[config.mk]
export PLATFORM = ihp-sg13g2
export DESIGN_NAME = ram_burst_reader
export DESIGN_NICKNAME = d
export VERILOG_FILES = /design/src/rtl/ram_pkg.sv /design/src/rtl/stream_fifo2.sv /design/src/rtl/ram_burst_reader.sv
export SDC_FILE = /design/constraint.sdc
export NUM_CORES = 1
export LEC_CHECK = 0
export BUFFER_PORTS_ARGS = -buffer_cell sg13g2_buf_2
export CAP_MARGIN = 20
export CORE_ASPECT_RATIO = 1.1
export CORE_UTILIZATION = 30
export DETAILED_ROUTE_END_ITERATION = 8
export SLEW_MARGIN = 20
export SYNTH_ARGS = -nofsm -noshare
export SYNTH_HDL_FRONTEND = slang
export SYNTH_SLANG_ARGS = --single-unit
[constraint.sdc]
create_clock -name clk -period 1.63 [get_ports clk]
set_input_delay 0 -clock clk [delete_from_list [all_inputs] [get_ports clk]]
set_output_delay 0 -clock clk [all_outputs]
set_load 0.02 [all_outputs]
[src/rtl/ram_pkg.sv]
// Shared constants and types for the dual-port frame RAM and its port-B burst reader.
package ram_pkg;

  localparam int ADDR_SIZE = 16;
  localparam int DATA_SIZE = 32;

  typedef logic [ADDR_SIZE-1:0] addr_t;
  typedef logic [DATA_SIZE-1:0] data_t;

  typedef enum logic [1:0] {
    IDLE  = 2'd0,
    RUN   = 2'd1,
    DRAIN = 2'd2
  } rd_state_t;

endpackage

[src/rtl/stream_fifo2.sv]
// Two-entry synchronous FIFO; head is the oldest entry and is held stable until popped.
module stream_fifo2 #(
  parameter int DW = 32
) (
  input  logic          clk,
  input  logic          reset,
  input  logic          i_push,
  input  logic          i_pop,
  input  logic [DW-1:0] i_data,
  output logic [DW-1:0] o_head,
  output logic [1:0]    o_count
);

  logic [DW-1:0] r_mem [2];
  logic          r_wr_ptr;
  logic          r_rd_ptr;
  logic [1:0]    r_count;

  always_ff @(posedge clk) begin
    if (reset) begin
      r_mem[0] <= '0;
      r_mem[1] <= '0;
      r_wr_ptr <= 1'b0;
      r_rd_ptr <= 1'b0;
      r_count  <= 2'd0;
    end else begin
      if (i_push) begin
        r_mem[r_wr_ptr] <= i_data;
        r_wr_ptr        <= ~r_wr_ptr;
      end
      if (i_pop) begin
        r_rd_ptr <= ~r_rd_ptr;
      end
      case ({i_push, i_pop})
        2'b10:   r_count <= r_count + 2'd1;
        2'b01:   r_count <= r_count - 2'd1;
        default: r_count <= r_count;
      endcase
    end
  end

  assign o_head  = r_mem[r_rd_ptr];
  assign o_count = r_count;

endmodule

[src/rtl/ram_burst_reader.sv]
// Walks a contiguous RAM port-B address window and streams the words out through a
// 2-entry buffer that absorbs the RAM read latency and downstream backpressure.
module ram_burst_reader #(
  parameter int ADDR_SIZE = ram_pkg::ADDR_SIZE,
  parameter int DATA_SIZE = ram_pkg::DATA_SIZE
) (
  input  logic                 clk,
  input  logic                 reset,
  input  logic                 start,
  input  logic [ADDR_SIZE-1:0] base_addr,
  input  logic [ADDR_SIZE-1:0] length,
  output logic [ADDR_SIZE-1:0] addr_B,
  output logic                 r_e_B,
  input  logic [DATA_SIZE-1:0] data_out_B,
  output logic [DATA_SIZE-1:0] out_data,
  output logic                 out_valid,
  input  logic                 out_ready,
  output logic                 busy,
  output logic                 done,
  output logic [1:0]           dbg_state
);
  import ram_pkg::*;

  localparam logic [ADDR_SIZE-1:0] ADDR_ONE = {{(ADDR_SIZE-1){1'b0}}, 1'b1};

  rd_state_t              r_state;
  logic [ADDR_SIZE-1:0]   r_addr;
  logic [ADDR_SIZE-1:0]   r_remaining;
  logic [ADDR_SIZE-1:0]   r_addr_b;
  logic                   r_re;
  logic                   r_inflight;
  logic                   r_done;

  logic [1:0]             w_count;
  logic                   w_pop;
  logic [2:0]             w_outstanding;
  logic                   w_credit_ok;

  // Stream handshake: a word transfers on a rising edge where out_valid & out_ready;
  // while out_valid=1 and out_ready=0, out_data is held unchanged.
  assign w_pop = out_valid & out_ready;

  // Credit covers the buffer plus both latency stages: the read on the port this cycle
  // and the word on data_out_B waiting to be captured. A pop this edge frees one slot.
  assign w_outstanding = {1'b0, w_count} + {2'b00, r_re} + {2'b00, r_inflight};
  assign w_credit_ok   = (w_outstanding < (3'd2 + {2'b00, w_pop}));

  stream_fifo2 #(
    .DW (DATA_SIZE)
  ) u_fifo (
    .clk     (clk),
    .reset   (reset),
    .i_push  (r_inflight),
    .i_pop   (w_pop),
    .i_data  (data_out_B),
    .o_head  (out_data),
    .o_count (w_count)
  );

  always_ff @(posedge clk) begin
    if (reset) begin
      r_state     <= IDLE;
      r_addr      <= '0;
      r_remaining <= '0;
      r_addr_b    <= '0;
      r_re        <= 1'b0;
      r_inflight  <= 1'b0;
      r_done      <= 1'b0;
    end else begin
      r_re       <= 1'b0;
      r_done     <= 1'b0;
      r_inflight <= r_re;
      case (r_state)
        IDLE: begin
          if (start) begin
            if (length == '0) begin
              r_done <= 1'b1;
            end else begin
              // First read goes out on the accepting edge to shorten startup latency.
              r_re        <= 1'b1;
              r_addr_b    <= base_addr;
              r_addr      <= base_addr + ADDR_ONE;
              r_remaining <= length - ADDR_ONE;
              r_state     <= (length == ADDR_ONE) ? DRAIN : RUN;
            end
          end
        end
        RUN: begin
          if (w_credit_ok) begin
            r_re        <= 1'b1;
            r_addr_b    <= r_addr;
            r_addr      <= r_addr + ADDR_ONE;
            r_remaining <= r_remaining - ADDR_ONE;
            if (r_remaining == ADDR_ONE) begin
              r_state <= DRAIN;
            end
          end
        end
        DRAIN: begin
          if (w_pop && (w_count == 2'd1) && !r_re && !r_inflight) begin
            r_state <= IDLE;
            r_done  <= 1'b1;
          end
        end
        default: r_state <= IDLE;
      endcase
    end
  end

  assign addr_B    = r_addr_b;
  assign r_e_B     = r_re;
  assign out_valid = (w_count != 2'd0);
  assign busy      = (r_state != IDLE);
  assign done      = r_done;
  assign dbg_state = r_state;

endmodule

==> metrics, run 1 <==
outcome complete, but fails checks; failing checks max-fanout violations; Worst R2R Setup Slack 130 ps; Hold WS approximately 10 ps; Hold Vio Cnt, Final 0; Core Region 0.0424 mm^2; total negative setup slack 0 ps; Final Power around 9.4 mW; VDD IR-drop max 14.4 mV; setup ws final approximately 130 ps; # rows 57; Main synth FF type dfrbpq_1; worst-margin pin slew 413 ps; Port-buffer cells 121; WS Path Type reg -> reg; Routed wire per std cell approximately 24 um; CTS tree built; Reg clk slew, reported paths 20 ps; Final setup viols 0; top post-synthesis cells by area dfrbpq_1 (46%), nand2_1 (5.9%), o21ai_1 (5.9%); P_leak between 1500 and 2000 nW; post-synthesis simple-gate area fraction 0.217; Final Skew approximately 6.1 ps; Post-CTS Setup Bufs 0; WP buf/inv 2; CP max stage delay 270 ps; Max Clk Rate 0.666 GHz; Switching Share 0.192; initial antenna violation count 0; Via-to-Cell Ratio 5.58; clock buffer depth 3; CP Cell Sequence nor2_1, a22oi_1, a21o_1, buf_1, buf_1, nor2_1, o21ai_1, a21oi_1; critical path capture point type register; pre-CTS setup slack ~130 ps; Placed Instances 1065; Initial DRT Pass Iterations 4; mux contribution to synthesized area 0.0630; Num CTS Buffers 49; die height 252 um; largest family of logic cells by synthesized area simple AND/OR/NAND/NOR gates; GPL Wtd Cong 0.540; clock power share 0.435; Worst Hold Class in -> reg; fin crit share 0.920; nets@finish 1240; Synth top area share 0.464; clock root buffer buf_8; Power Density 550 mW/mm^2; RSZ-0062 raised after global routing false; DR WL Metal3 13400 um; DR WL Metal4 760 um; Worst path slowest cell dfrbpq_1; die footprint 0.0586 mm^2; synthesized flop and latch total 122; Routed Antenna Nets 0; worst setup path end r_addr[5]; gr usage total 0.0648; largest net degree at the start of global routing 17; vias in the first global route roughly 6.9k; Finished Layout Cells about 1.2k; reg-to-reg critical path endpoint r_addr[5]; Net Sw Power 1.81 mW; overflow left after global routing 0; synth warn 1; Levels on crit path 8; DIE WIDTH 232 um; post-synthesis xor/xnor area fraction 0.0169; compound-gate portion of the synthesized area 0.152; 1st-iter DRT viols 282; # diodes 0; Pint 7.62 mW; DRT Metal2 WL approximately 15000 um; Synth cell types 40; clock sink total 122; Synth Instances 807; htree depth 5; Tapcells 0; Post-Syn Area per Cell 15.9 um^2; Initial Utilization 0.304; Setup crit start r_inflight; area grow syn2layout 33.2%; clock period minus worst slack 1500 ps; Startpoint Class register; CP Data Required Time 1870 ps; mapped cell area between 0.01 and 0.015 mm^2; max-cap check violation count 0; via count 6564; family with the most delay on the worst path compound AO/OA/AOI/OAI gates; crit-path max FO 8; reg2reg start r_inflight; first-pass GRT wire length ~45000 um; Comb pwr share 0.103; HPWL Detailed 21700 um; Slew headroom 0.835; post-synthesis sequential area ratio 0.464; Synth area leader dfrbpq_1; arrival time worst endpoint 1740 ps; fin. max-slew vios 0; Sequential Power Share 0.462; worst r2r path cells 8; max-fanout violation count 1; Total Wirelength roughly 29000 um; num ports roughly 120; DRC 0; layout cell share with drive strength beyond 1 0.181; Skew-Pair Late Insertion Delay between 300 and 400 ps
## per-stage QoR
stage	cell area (um^2)	util
after floorplan	13700	-
after global placement	14700	0.346
after detailed placement	14700	0.346
after CTS	17100	0.404
after global routing	17100	0.404
final	17100	0.404
## logic make-up after synthesis
family / after synthesis
mux: 44
xor+xnor: 15
simple gates: 310
compound gates: 195
other cells: 1
flops: 122
buf+inv: 120
## layout by cell type (no fill, tap or decap), types with 11 or more instances in the layout
master         netlist  layout
buf_2               11     129
dfrbpq_1           122     122
tiehi                1     122
nand2_1            105     105
o21ai_1             84      84
buf_1               42      77
dlygate4sd3_1        0      56
inv_1               46      52
a21oi_1             46      46
a22oi_1             44      44
nor2_1              43      43
mux2_1              37      37
buf_8               14      34
nor3_1              28      28
nand3_1             21      21
and2_1              20      20
nand2b_1            18      18
buf_16               1      16
nor2_2              11      11
a221oi_1            11      11
## per-layer routing
layer	up-vias	GRT usage	part of all wire
Metal1	3497	-	-
Metal2	2953	0.153	0.51
Metal3	114	0.110	0.47
Metal4	0	0.000662	0.026
Metal5	-	0	0
## registers in the layout, summed over array words and instances (netlist names), 2 cells and up, named ones only
| signal | cells |
|---|---|
| dbg_state | 2 |
| addr_B | 16 |
| r_remaining | 16 |
| r_addr | 16 |
| u_fifo.r_mem | 64 |
| u_fifo.o_count | 2 |
## area by class of cell
| cell class | instances | area, um^2 |
|---|---|---|
| Fill cell | 2648 | 25300 |
| Inverter | 47 | 258 |
| Sequential cell | 122 | 5980 |
| Multi-Input combinational cell | 564 | 5780 |
| Clock buffer | 49 | 1500 |
| Clock inverter | 6 | 32.7 |
| Tie cell | 122 | 885 |
| Timing Repair Buffer | 266 | 2710 |
## repair_timing
action | CTS | global route
gates resized for setup | 0 | 1
hold buffers | 56 | 0
hold endpoints to repair | 100 | 0
endpoints found under the setup margin | 0 | 3
## worst min path at each step
stage / start / to / slack [ps] / depth (start not counted)
2_1_floorplan: data_out_B[0] / u_fifo.r_mem[1][0] / 100 / 2
3_3_place_gp: reset / u_fifo.r_wr_ptr / 170 / 2
3_5_place_dp: data_out_B[22] / u_fifo.r_mem[1][22] / 170 / 3
4_1_cts: base_addr[7] / addr_B[7] / 0.6 / 4
5_1_grt: length[8] / r_remaining[8] / 10 / 5
6_report: base_addr[7] / addr_B[7] / 10 / 4
## cells in the mapped netlist (7+ instances only)
| library cell | count |
|---|---|
| nand3b_1 | 7 |
| buf_1 | 42 |
| o21ai_1 | 84 |
| nor2_1 | 43 |
| or4_1 | 8 |
| nand2b_1 | 18 |
| and2_1 | 20 |
| nand2_1 | 105 |
| buf_2 | 11 |
| buf_8 | 14 |
| and3_1 | 7 |
| dfrbpq_1 | 122 |
| mux2_2 | 7 |
| nand3_1 | 21 |
| a21oi_1 | 46 |
| a22oi_1 | 44 |
| nor3_1 | 28 |
| xor2_1 | 9 |
| mux2_1 | 37 |
| nor4_1 | 7 |
| inv_1 | 46 |
| a221oi_1 | 11 |
| nor2_2 | 11 |
| nor2b_1 | 7 |
## power groups by stage
stage / Sequential, mW / Combinational, mW / Clock [mW]
after detailed placement: 4.39 / 0.879 / 0
after CTS: 4.36 / 0.967 / 4.17
final: 4.36 / 0.970 / 4.10
after global routing: 4.37 / 1.08 / 4.32
after global placement: 4.38 / 0.874 / 0
after floorplan: 4.38 / 0.616 / 0
## worst min-delay path, cell delays in order
cell and delay (ps):
buf_2 70, mux2_1 130, nor2_1 90, nor3_1 50
No activity file was read; power rests on OpenSTA's default activity.
==> run 2, diff against run 1 <==
- PLACE_DENSITY: default -> 0.49
==> metrics, run 2 (synthesis gave the netlist of run 1 again) <==
Worst Hold Class in -> reg (unchanged); Total Wirelength 29800 um (was 28700 um); arrival time worst endpoint 1790 ps (was 1740 ps); Core Region 0.0424 mm^2 (unchanged); Initial Utilization 0.304 (unchanged); Hold WS 18.1 ps (was 10.4 ps); clock buffer depth 3 (unchanged); Port-buffer cells 121 (unchanged); fin crit share 0.947 (was 0.920); die footprint 0.0586 mm^2 (unchanged); fin. max-slew vios 0 (unchanged); DIE WIDTH 232 um (unchanged); Switching Share 0.195 (was 0.192); crit-path max FO 8 (unchanged); Initial DRT Pass Iterations 4 (unchanged); reg-to-reg critical path endpoint r_addr[9] (was r_addr[5]); worst r2r path cells 7 (was 8); worst setup path end r_remaining[13] (was r_addr[5]); worst-margin pin slew 472 ps (was 413 ps); Pint 7.63 mW (was 7.62 mW); Sequential Power Share 0.460 (was 0.462); num ports 122 (unchanged); via count 6623 (was 6564); WS Path Type in -> reg (was reg -> reg); vias in the first global route 6927 (was 6907); Num CTS Buffers 49 (unchanged); Final Power 9.48 mW (was 9.43 mW); Top reg by flops u_fifo.r_mem (unchanged); Routed wire per std cell 25.2 um (was 24.4 um); failing checks max-fanout violations (unchanged); outcome complete, but fails checks (unchanged); VDD IR-drop max 8.33 mV (was 14.4 mV); Hold Vio Cnt, Final 0 (unchanged); total negative setup slack 0 ps (unchanged); Net Sw Power 1.84 mW (was 1.81 mW); initial antenna violation count 0 (unchanged); Startpoint Class input port (was register); gr usage total 0.0670 (was 0.0648); nets@finish 1247 (was 1240); CTS tree built (unchanged); Max Clk Rate 0.648 GHz (was 0.666 GHz); max-cap check violation count 0 (unchanged); Setup crit start length[0] (was r_inflight); largest net degree at the start of global routing 17 (unchanged); CP Data Required Time 1870 ps (about the same); Skew-Pair Late Insertion Delay 370 ps (was 360 ps); clock root buffer buf_8 (unchanged); Worst R2R Setup Slack 120 ps (was 130 ps); max-fanout violation count 1 (unchanged); Power Density 548 mW/mm^2 (was 550 mW/mm^2); Final Instance Area 0.0173 mm^2 (was 0.0171 mm^2); Final Skew 5.33 ps (was 6.10 ps); # rows 57 (unchanged); most frequent cells in the layout buf_2 (131), dfrbpq_1 (122), tiehi (122), nand2_1 (105), o21ai_1 (84) (was buf_2 (129), dfrbpq_1 (122), tiehi (122), nand2_1 (105), o21ai_1 (84)); clock power share 0.435 (about the same); Slew headroom 0.812 (was 0.835); htree depth 5 (unchanged); 1st-iter DRT viols 280 (was 282); RSZ-0062 raised after global routing false (unchanged); clock sink total 122 (unchanged); clock period minus worst slack 1540 ps (was 1500 ps); Final setup viols 0 (unchanged); Hold Path Depth 4 (unchanged); HPWL Detailed 22500 um (was 21700 um); # diodes 0 (unchanged); setup ws final 86.9 ps (was 130 ps); critical path capture point type register (unchanged); die height 252 um (unchanged); reg2reg start dbg_state[0] (was r_inflight); Finished Layout Cells 1183 (was 1176); Reg clk slew, reported paths 20 ps (about the same); Via-to-Cell Ratio 5.60 (was 5.58); pre-CTS setup slack 101 ps (was 134 ps); Layout Utilization 0.408 (was 0.404); area grow syn2layout 34.3% (was 33.2%); DRC 0 (unchanged); first-pass GRT wire length 46000 um (was 45200 um); Comb pwr share 0.105 (was 0.103); P_leak 1670 nW (was 1680 nW); Placed Instances 1067 (was 1065); layout cell share with drive strength beyond 1 0.184 (was 0.181); most common cell after layout, fill and taps aside buf_2 (unchanged); Routed Antenna Nets 0 (unchanged); overflow left after global routing 0 (unchanged); Tapcells 0 (unchanged); GPL Wtd Cong 0.531 (was 0.540); Placed Area 0.0148 mm^2 (was 0.0147 mm^2); max reg flops 64 (unchanged)
run 2: cell count changes in the layout (fill, tap and decap cells not counted), sizes merged:
cell,change
buf,+4
dlygate4sd3,+3
run 2: power by group through the flow:
stage / clock (mW) / combinational, mW / sequential [mW]
after floorplan: 0 / 0.616 / 4.38
after CTS: 4.19 / 0.996 / 4.36
after global routing: 4.35 / 1.10 / 4.37
final: 4.12 / 0.998 / 4.36
after detailed placement: 0 / 0.904 / 4.39
after global placement: 0 / 0.909 / 4.39
run 2: layout make-up:
| class | count | area [um^2] |
|---|---|---|
| Multi-Input combinational cell | 564 | 5780 |
| Sequential cell | 122 | 5980 |
| Timing Repair Buffer | 273 | 2850 |
| Fill cell | 2705 | 25100 |
| Tie cell | 122 | 885 |
| Clock buffer | 49 | 1500 |
| Inverter | 47 | 258 |
| Clock inverter | 6 | 32.7 |
run 2: per-layer routing:
layer | share of wire | wire length (um) | up-vias | track usage
Metal5 | 0.0011 | 32 | - | 0
Metal4 | 0.014 | 404 | 5 | 0
Metal3 | 0.46 | 13600 | 107 | 0.110
Metal2 | 0.53 | 15700 | 3008 | 0.163
Metal1 | - | - | 3503 | -
run 2: repair_timing:
action	4_1_cts	5_1_grt
endpoints found under the setup margin	0	4
gates resized for setup	0	1
hold buffers	59	0
hold endpoints to repair	105	0
setup buffers	0	2
run 2: worst max-delay path, cell delays in order:
cell and delay (ps):
dlygate4sd3_1 360, buf_2 140, nor4_2 230, buf_1 160
nand3_1 170, o21ai_1 130, dlygate4sd3_1 400, nand3_1 90
nand2b_1 50, a21oi_1 50
run 2: worst min-delay path by stage:
stage	start	endpoint	slack (ps)
6_report	length[3]	r_remaining[3]	20
5_1_grt	length[3]	r_remaining[3]	20
4_1_cts	length[3]	r_remaining[3]	2
3_5_place_dp	data_out_B[17]	u_fifo.r_mem[1][17]	170
3_3_place_gp	data_out_B[17]	u_fifo.r_mem[1][17]	170
2_1_floorplan	data_out_B[0]	u_fifo.r_mem[1][0]	100
==> run 3, diff against run 2 <==
- CTS_BUF_LIST: default -> sg13g2_buf_2
==> metrics, run 3 (synthesis gave the netlist of run 1 again) <==
worst setup path end r_remaining[13] (unchanged); critical path capture point type register (unchanged); max-cap check violation count 0 (unchanged); Final Power 6.78 mW (was 9.48 mW); nets@finish 1269 (was 1247); fin. max-slew vios 0 (unchanged); fin crit share 0.978 (was 0.947); arrival time worst endpoint 1900 ps (was 1790 ps); most frequent cells in the layout buf_2 (180), tiehi (122), dfrbpq_1 (121), nand2_1 (105), o21ai_1 (84) (was buf_2 (131), dfrbpq_1 (122), tiehi (122), nand2_1 (105), o21ai_1 (84)); Net Sw Power 1.46 mW (was 1.84 mW); Initial DRT Pass Iterations 6 (was 4); Hold WS 36.3 ps (was 18.1 ps); outcome complete, but fails checks (unchanged); Port-buffer cells 121 (unchanged); layout cell share with drive strength beyond 1 0.182 (was 0.184); vias in the first global route 7023 (was 6927); Total Wirelength 30100 um (was 29800 um); max-fanout violation count 1 (unchanged); CTS tree built (unchanged); GPL Wtd Cong 0.531 (unchanged); Slew headroom 0.814 (was 0.812); Worst Hold Launch length[5] (was length[3]); failing checks max-fanout violations (unchanged); Skew-Pair Late Insertion Delay 440 ps (was 370 ps); # diodes 0 (unchanged); Worst path slowest cell dlygate4sd3_1 (unchanged); Reg clk slew, reported paths 50 ps (was 20 ps); CP dominant cell by count dlygate4sd3_1; Final Instance Area 0.0165 mm^2 (was 0.0173 mm^2); Worst R2R Setup Slack 140 ps (was 120 ps); Sequential Power Share 0.638 (was 0.460); Power Density 410 mW/mm^2 (was 548 mW/mm^2); Placed Area 0.0148 mm^2 (unchanged); clock power share 0.211 (was 0.435); reg2reg start dbg_state[0] (unchanged); gr usage total 0.0676 (was 0.0670); Startpoint Class input port (unchanged); RSZ-0062 raised after global routing false (unchanged); Worst Hold Class in -> reg (unchanged); htree depth 5 (unchanged); Core Region 0.0424 mm^2 (unchanged); Hold Path Depth 5 (was 4); crit-path max FO 4 (was 8); CP Cell Sequence dlygate4sd3_1, buf_2, nor4_2, buf_2, nand3_1, o21ai_1, dlygate4sd3_1, nand3_1, dlygate4sd3_1, nand2b_1, a21oi_1 (was dlygate4sd3_1, buf_2, nor4_2, buf_1, nand3_1, o21ai_1, dlygate4sd3_1, nand3_1, nand2b_1, a21oi_1); DIE WIDTH 232 um (unchanged); CP Data Required Time 1940 ps (was 1870 ps); clock period minus worst slack 1590 ps (was 1540 ps); Top reg by flops u_fifo.r_mem (unchanged); die footprint 0.0586 mm^2 (unchanged); Tapcells 0 (unchanged); Via-to-Cell Ratio 5.55 (was 5.60); VDD IR-drop max 6.34 mV (was 8.33 mV); area grow syn2layout 28.5% (was 34.3%); most common cell after layout, fill and taps aside buf_2 (unchanged); initial antenna violation count 0 (unchanged); die height 252 um (unchanged); Max Clk Rate 0.627 GHz (was 0.648 GHz); HPWL Detailed 22500 um (unchanged); pre-CTS setup slack 101 ps (unchanged); largest net degree at the start of global routing 17 (unchanged); first-pass GRT wire length 46400 um (was 46000 um); reg-to-reg critical path endpoint r_addr[9] (unchanged); # rows 57 (unchanged); clock sink total 122 (unchanged); Finished Layout Cells 1205 (was 1183); Hold Vio Cnt, Final 0 (unchanged); Layout Utilization 0.390 (was 0.408); worst r2r path cells 8 (was 7); Pint 5.31 mW (was 7.63 mW); worst-margin pin slew 467 ps (was 472 ps); DRC 0 (unchanged); P_leak 1680 nW (was 1670 nW); Num CTS Buffers 49 (unchanged); num ports 122 (unchanged); Routed wire per std cell 25.0 um (was 25.2 um); Initial Utilization 0.304 (unchanged); CP max stage delay 390 ps (was 400 ps); clock root buffer buf_2 (was buf_8); Routed Antenna Nets 0 (unchanged); setup ws final 35.3 ps (was 86.9 ps); Comb pwr share 0.151 (was 0.105); Switching Share 0.216 (was 0.195); fillcell total 2767 (was 2705); WS Path Type in -> reg (unchanged); 1st-iter DRT viols 287 (was 280); Placed Instances 1067 (unchanged); max reg flops 64 (unchanged); overflow left after global routing 0 (unchanged); via count 6685 (was 6623); total negative setup slack 0 ps (unchanged); Final setup viols 0 (unchanged); clock buffer depth 3 (unchanged); Final Skew 19.5 ps (was 5.33 ps); Setup crit start length[7] (was length[0])
## run 3: cell count changes in the layout (fill, tap and decap cells not counted), sizes merged
cell	before	now
dlygate4sd3	59	76
buf	263	268
## run 3: metal layers
metal,vias up,wire length [um],track usage
Metal5,-,9,0
Metal4,4,691,0
Metal3,121,13900,0.111
Metal2,3021,15500,0.164
Metal1,3539,-,-
## run 3: area by class of cell
type / instances / area [um^2] / area share
clock buffers: 49 / 445 / 0.0269
clock inverters: 6 / 32.7 / 0.00197
inverters: 47 / 258 / 0.0156
multi-input cells: 564 / 5780 / 0.349
flip-flops and latches: 122 / 5980 / 0.361
tie cells: 122 / 885 / 0.0535
repair buffers: 295 / 3160 / 0.191
## run 3: power by group through the flow
stage	Combinational (mW)	Sequential (mW)	Clock (mW)
6_report	1.02	4.32	1.43
5_1_grt	1.13	4.33	1.65
4_1_cts	1.02	4.32	1.48
3_5_place_dp	0.904	4.39	0
3_3_place_gp	0.909	4.39	0
2_1_floorplan	0.616	4.38	0
## run 3: worst max-delay path, delay by kind of cell
family                 cells  cell delay (ps)
buffers and inverters      5             1350
AO/OA/AOI/OAI              2              160
AND/OR/NAND/NOR            4              380
## run 3: worst min-delay path by stage
stage,end
after floorplan,u_fifo.r_mem[1][0]
after global placement,u_fifo.r_mem[1][17]
after detailed placement,u_fifo.r_mem[1][17]
after CTS,r_remaining[3]
after global routing,r_remaining[3]
final,r_remaining[5]
## run 3: repair_timing
item	in CTS	in global routing
gates resized for setup	0	2
setup buffers	0	7
setup endpoints to repair	0	7
hold buffers	73	3
endpoints found under the hold margin	118	2
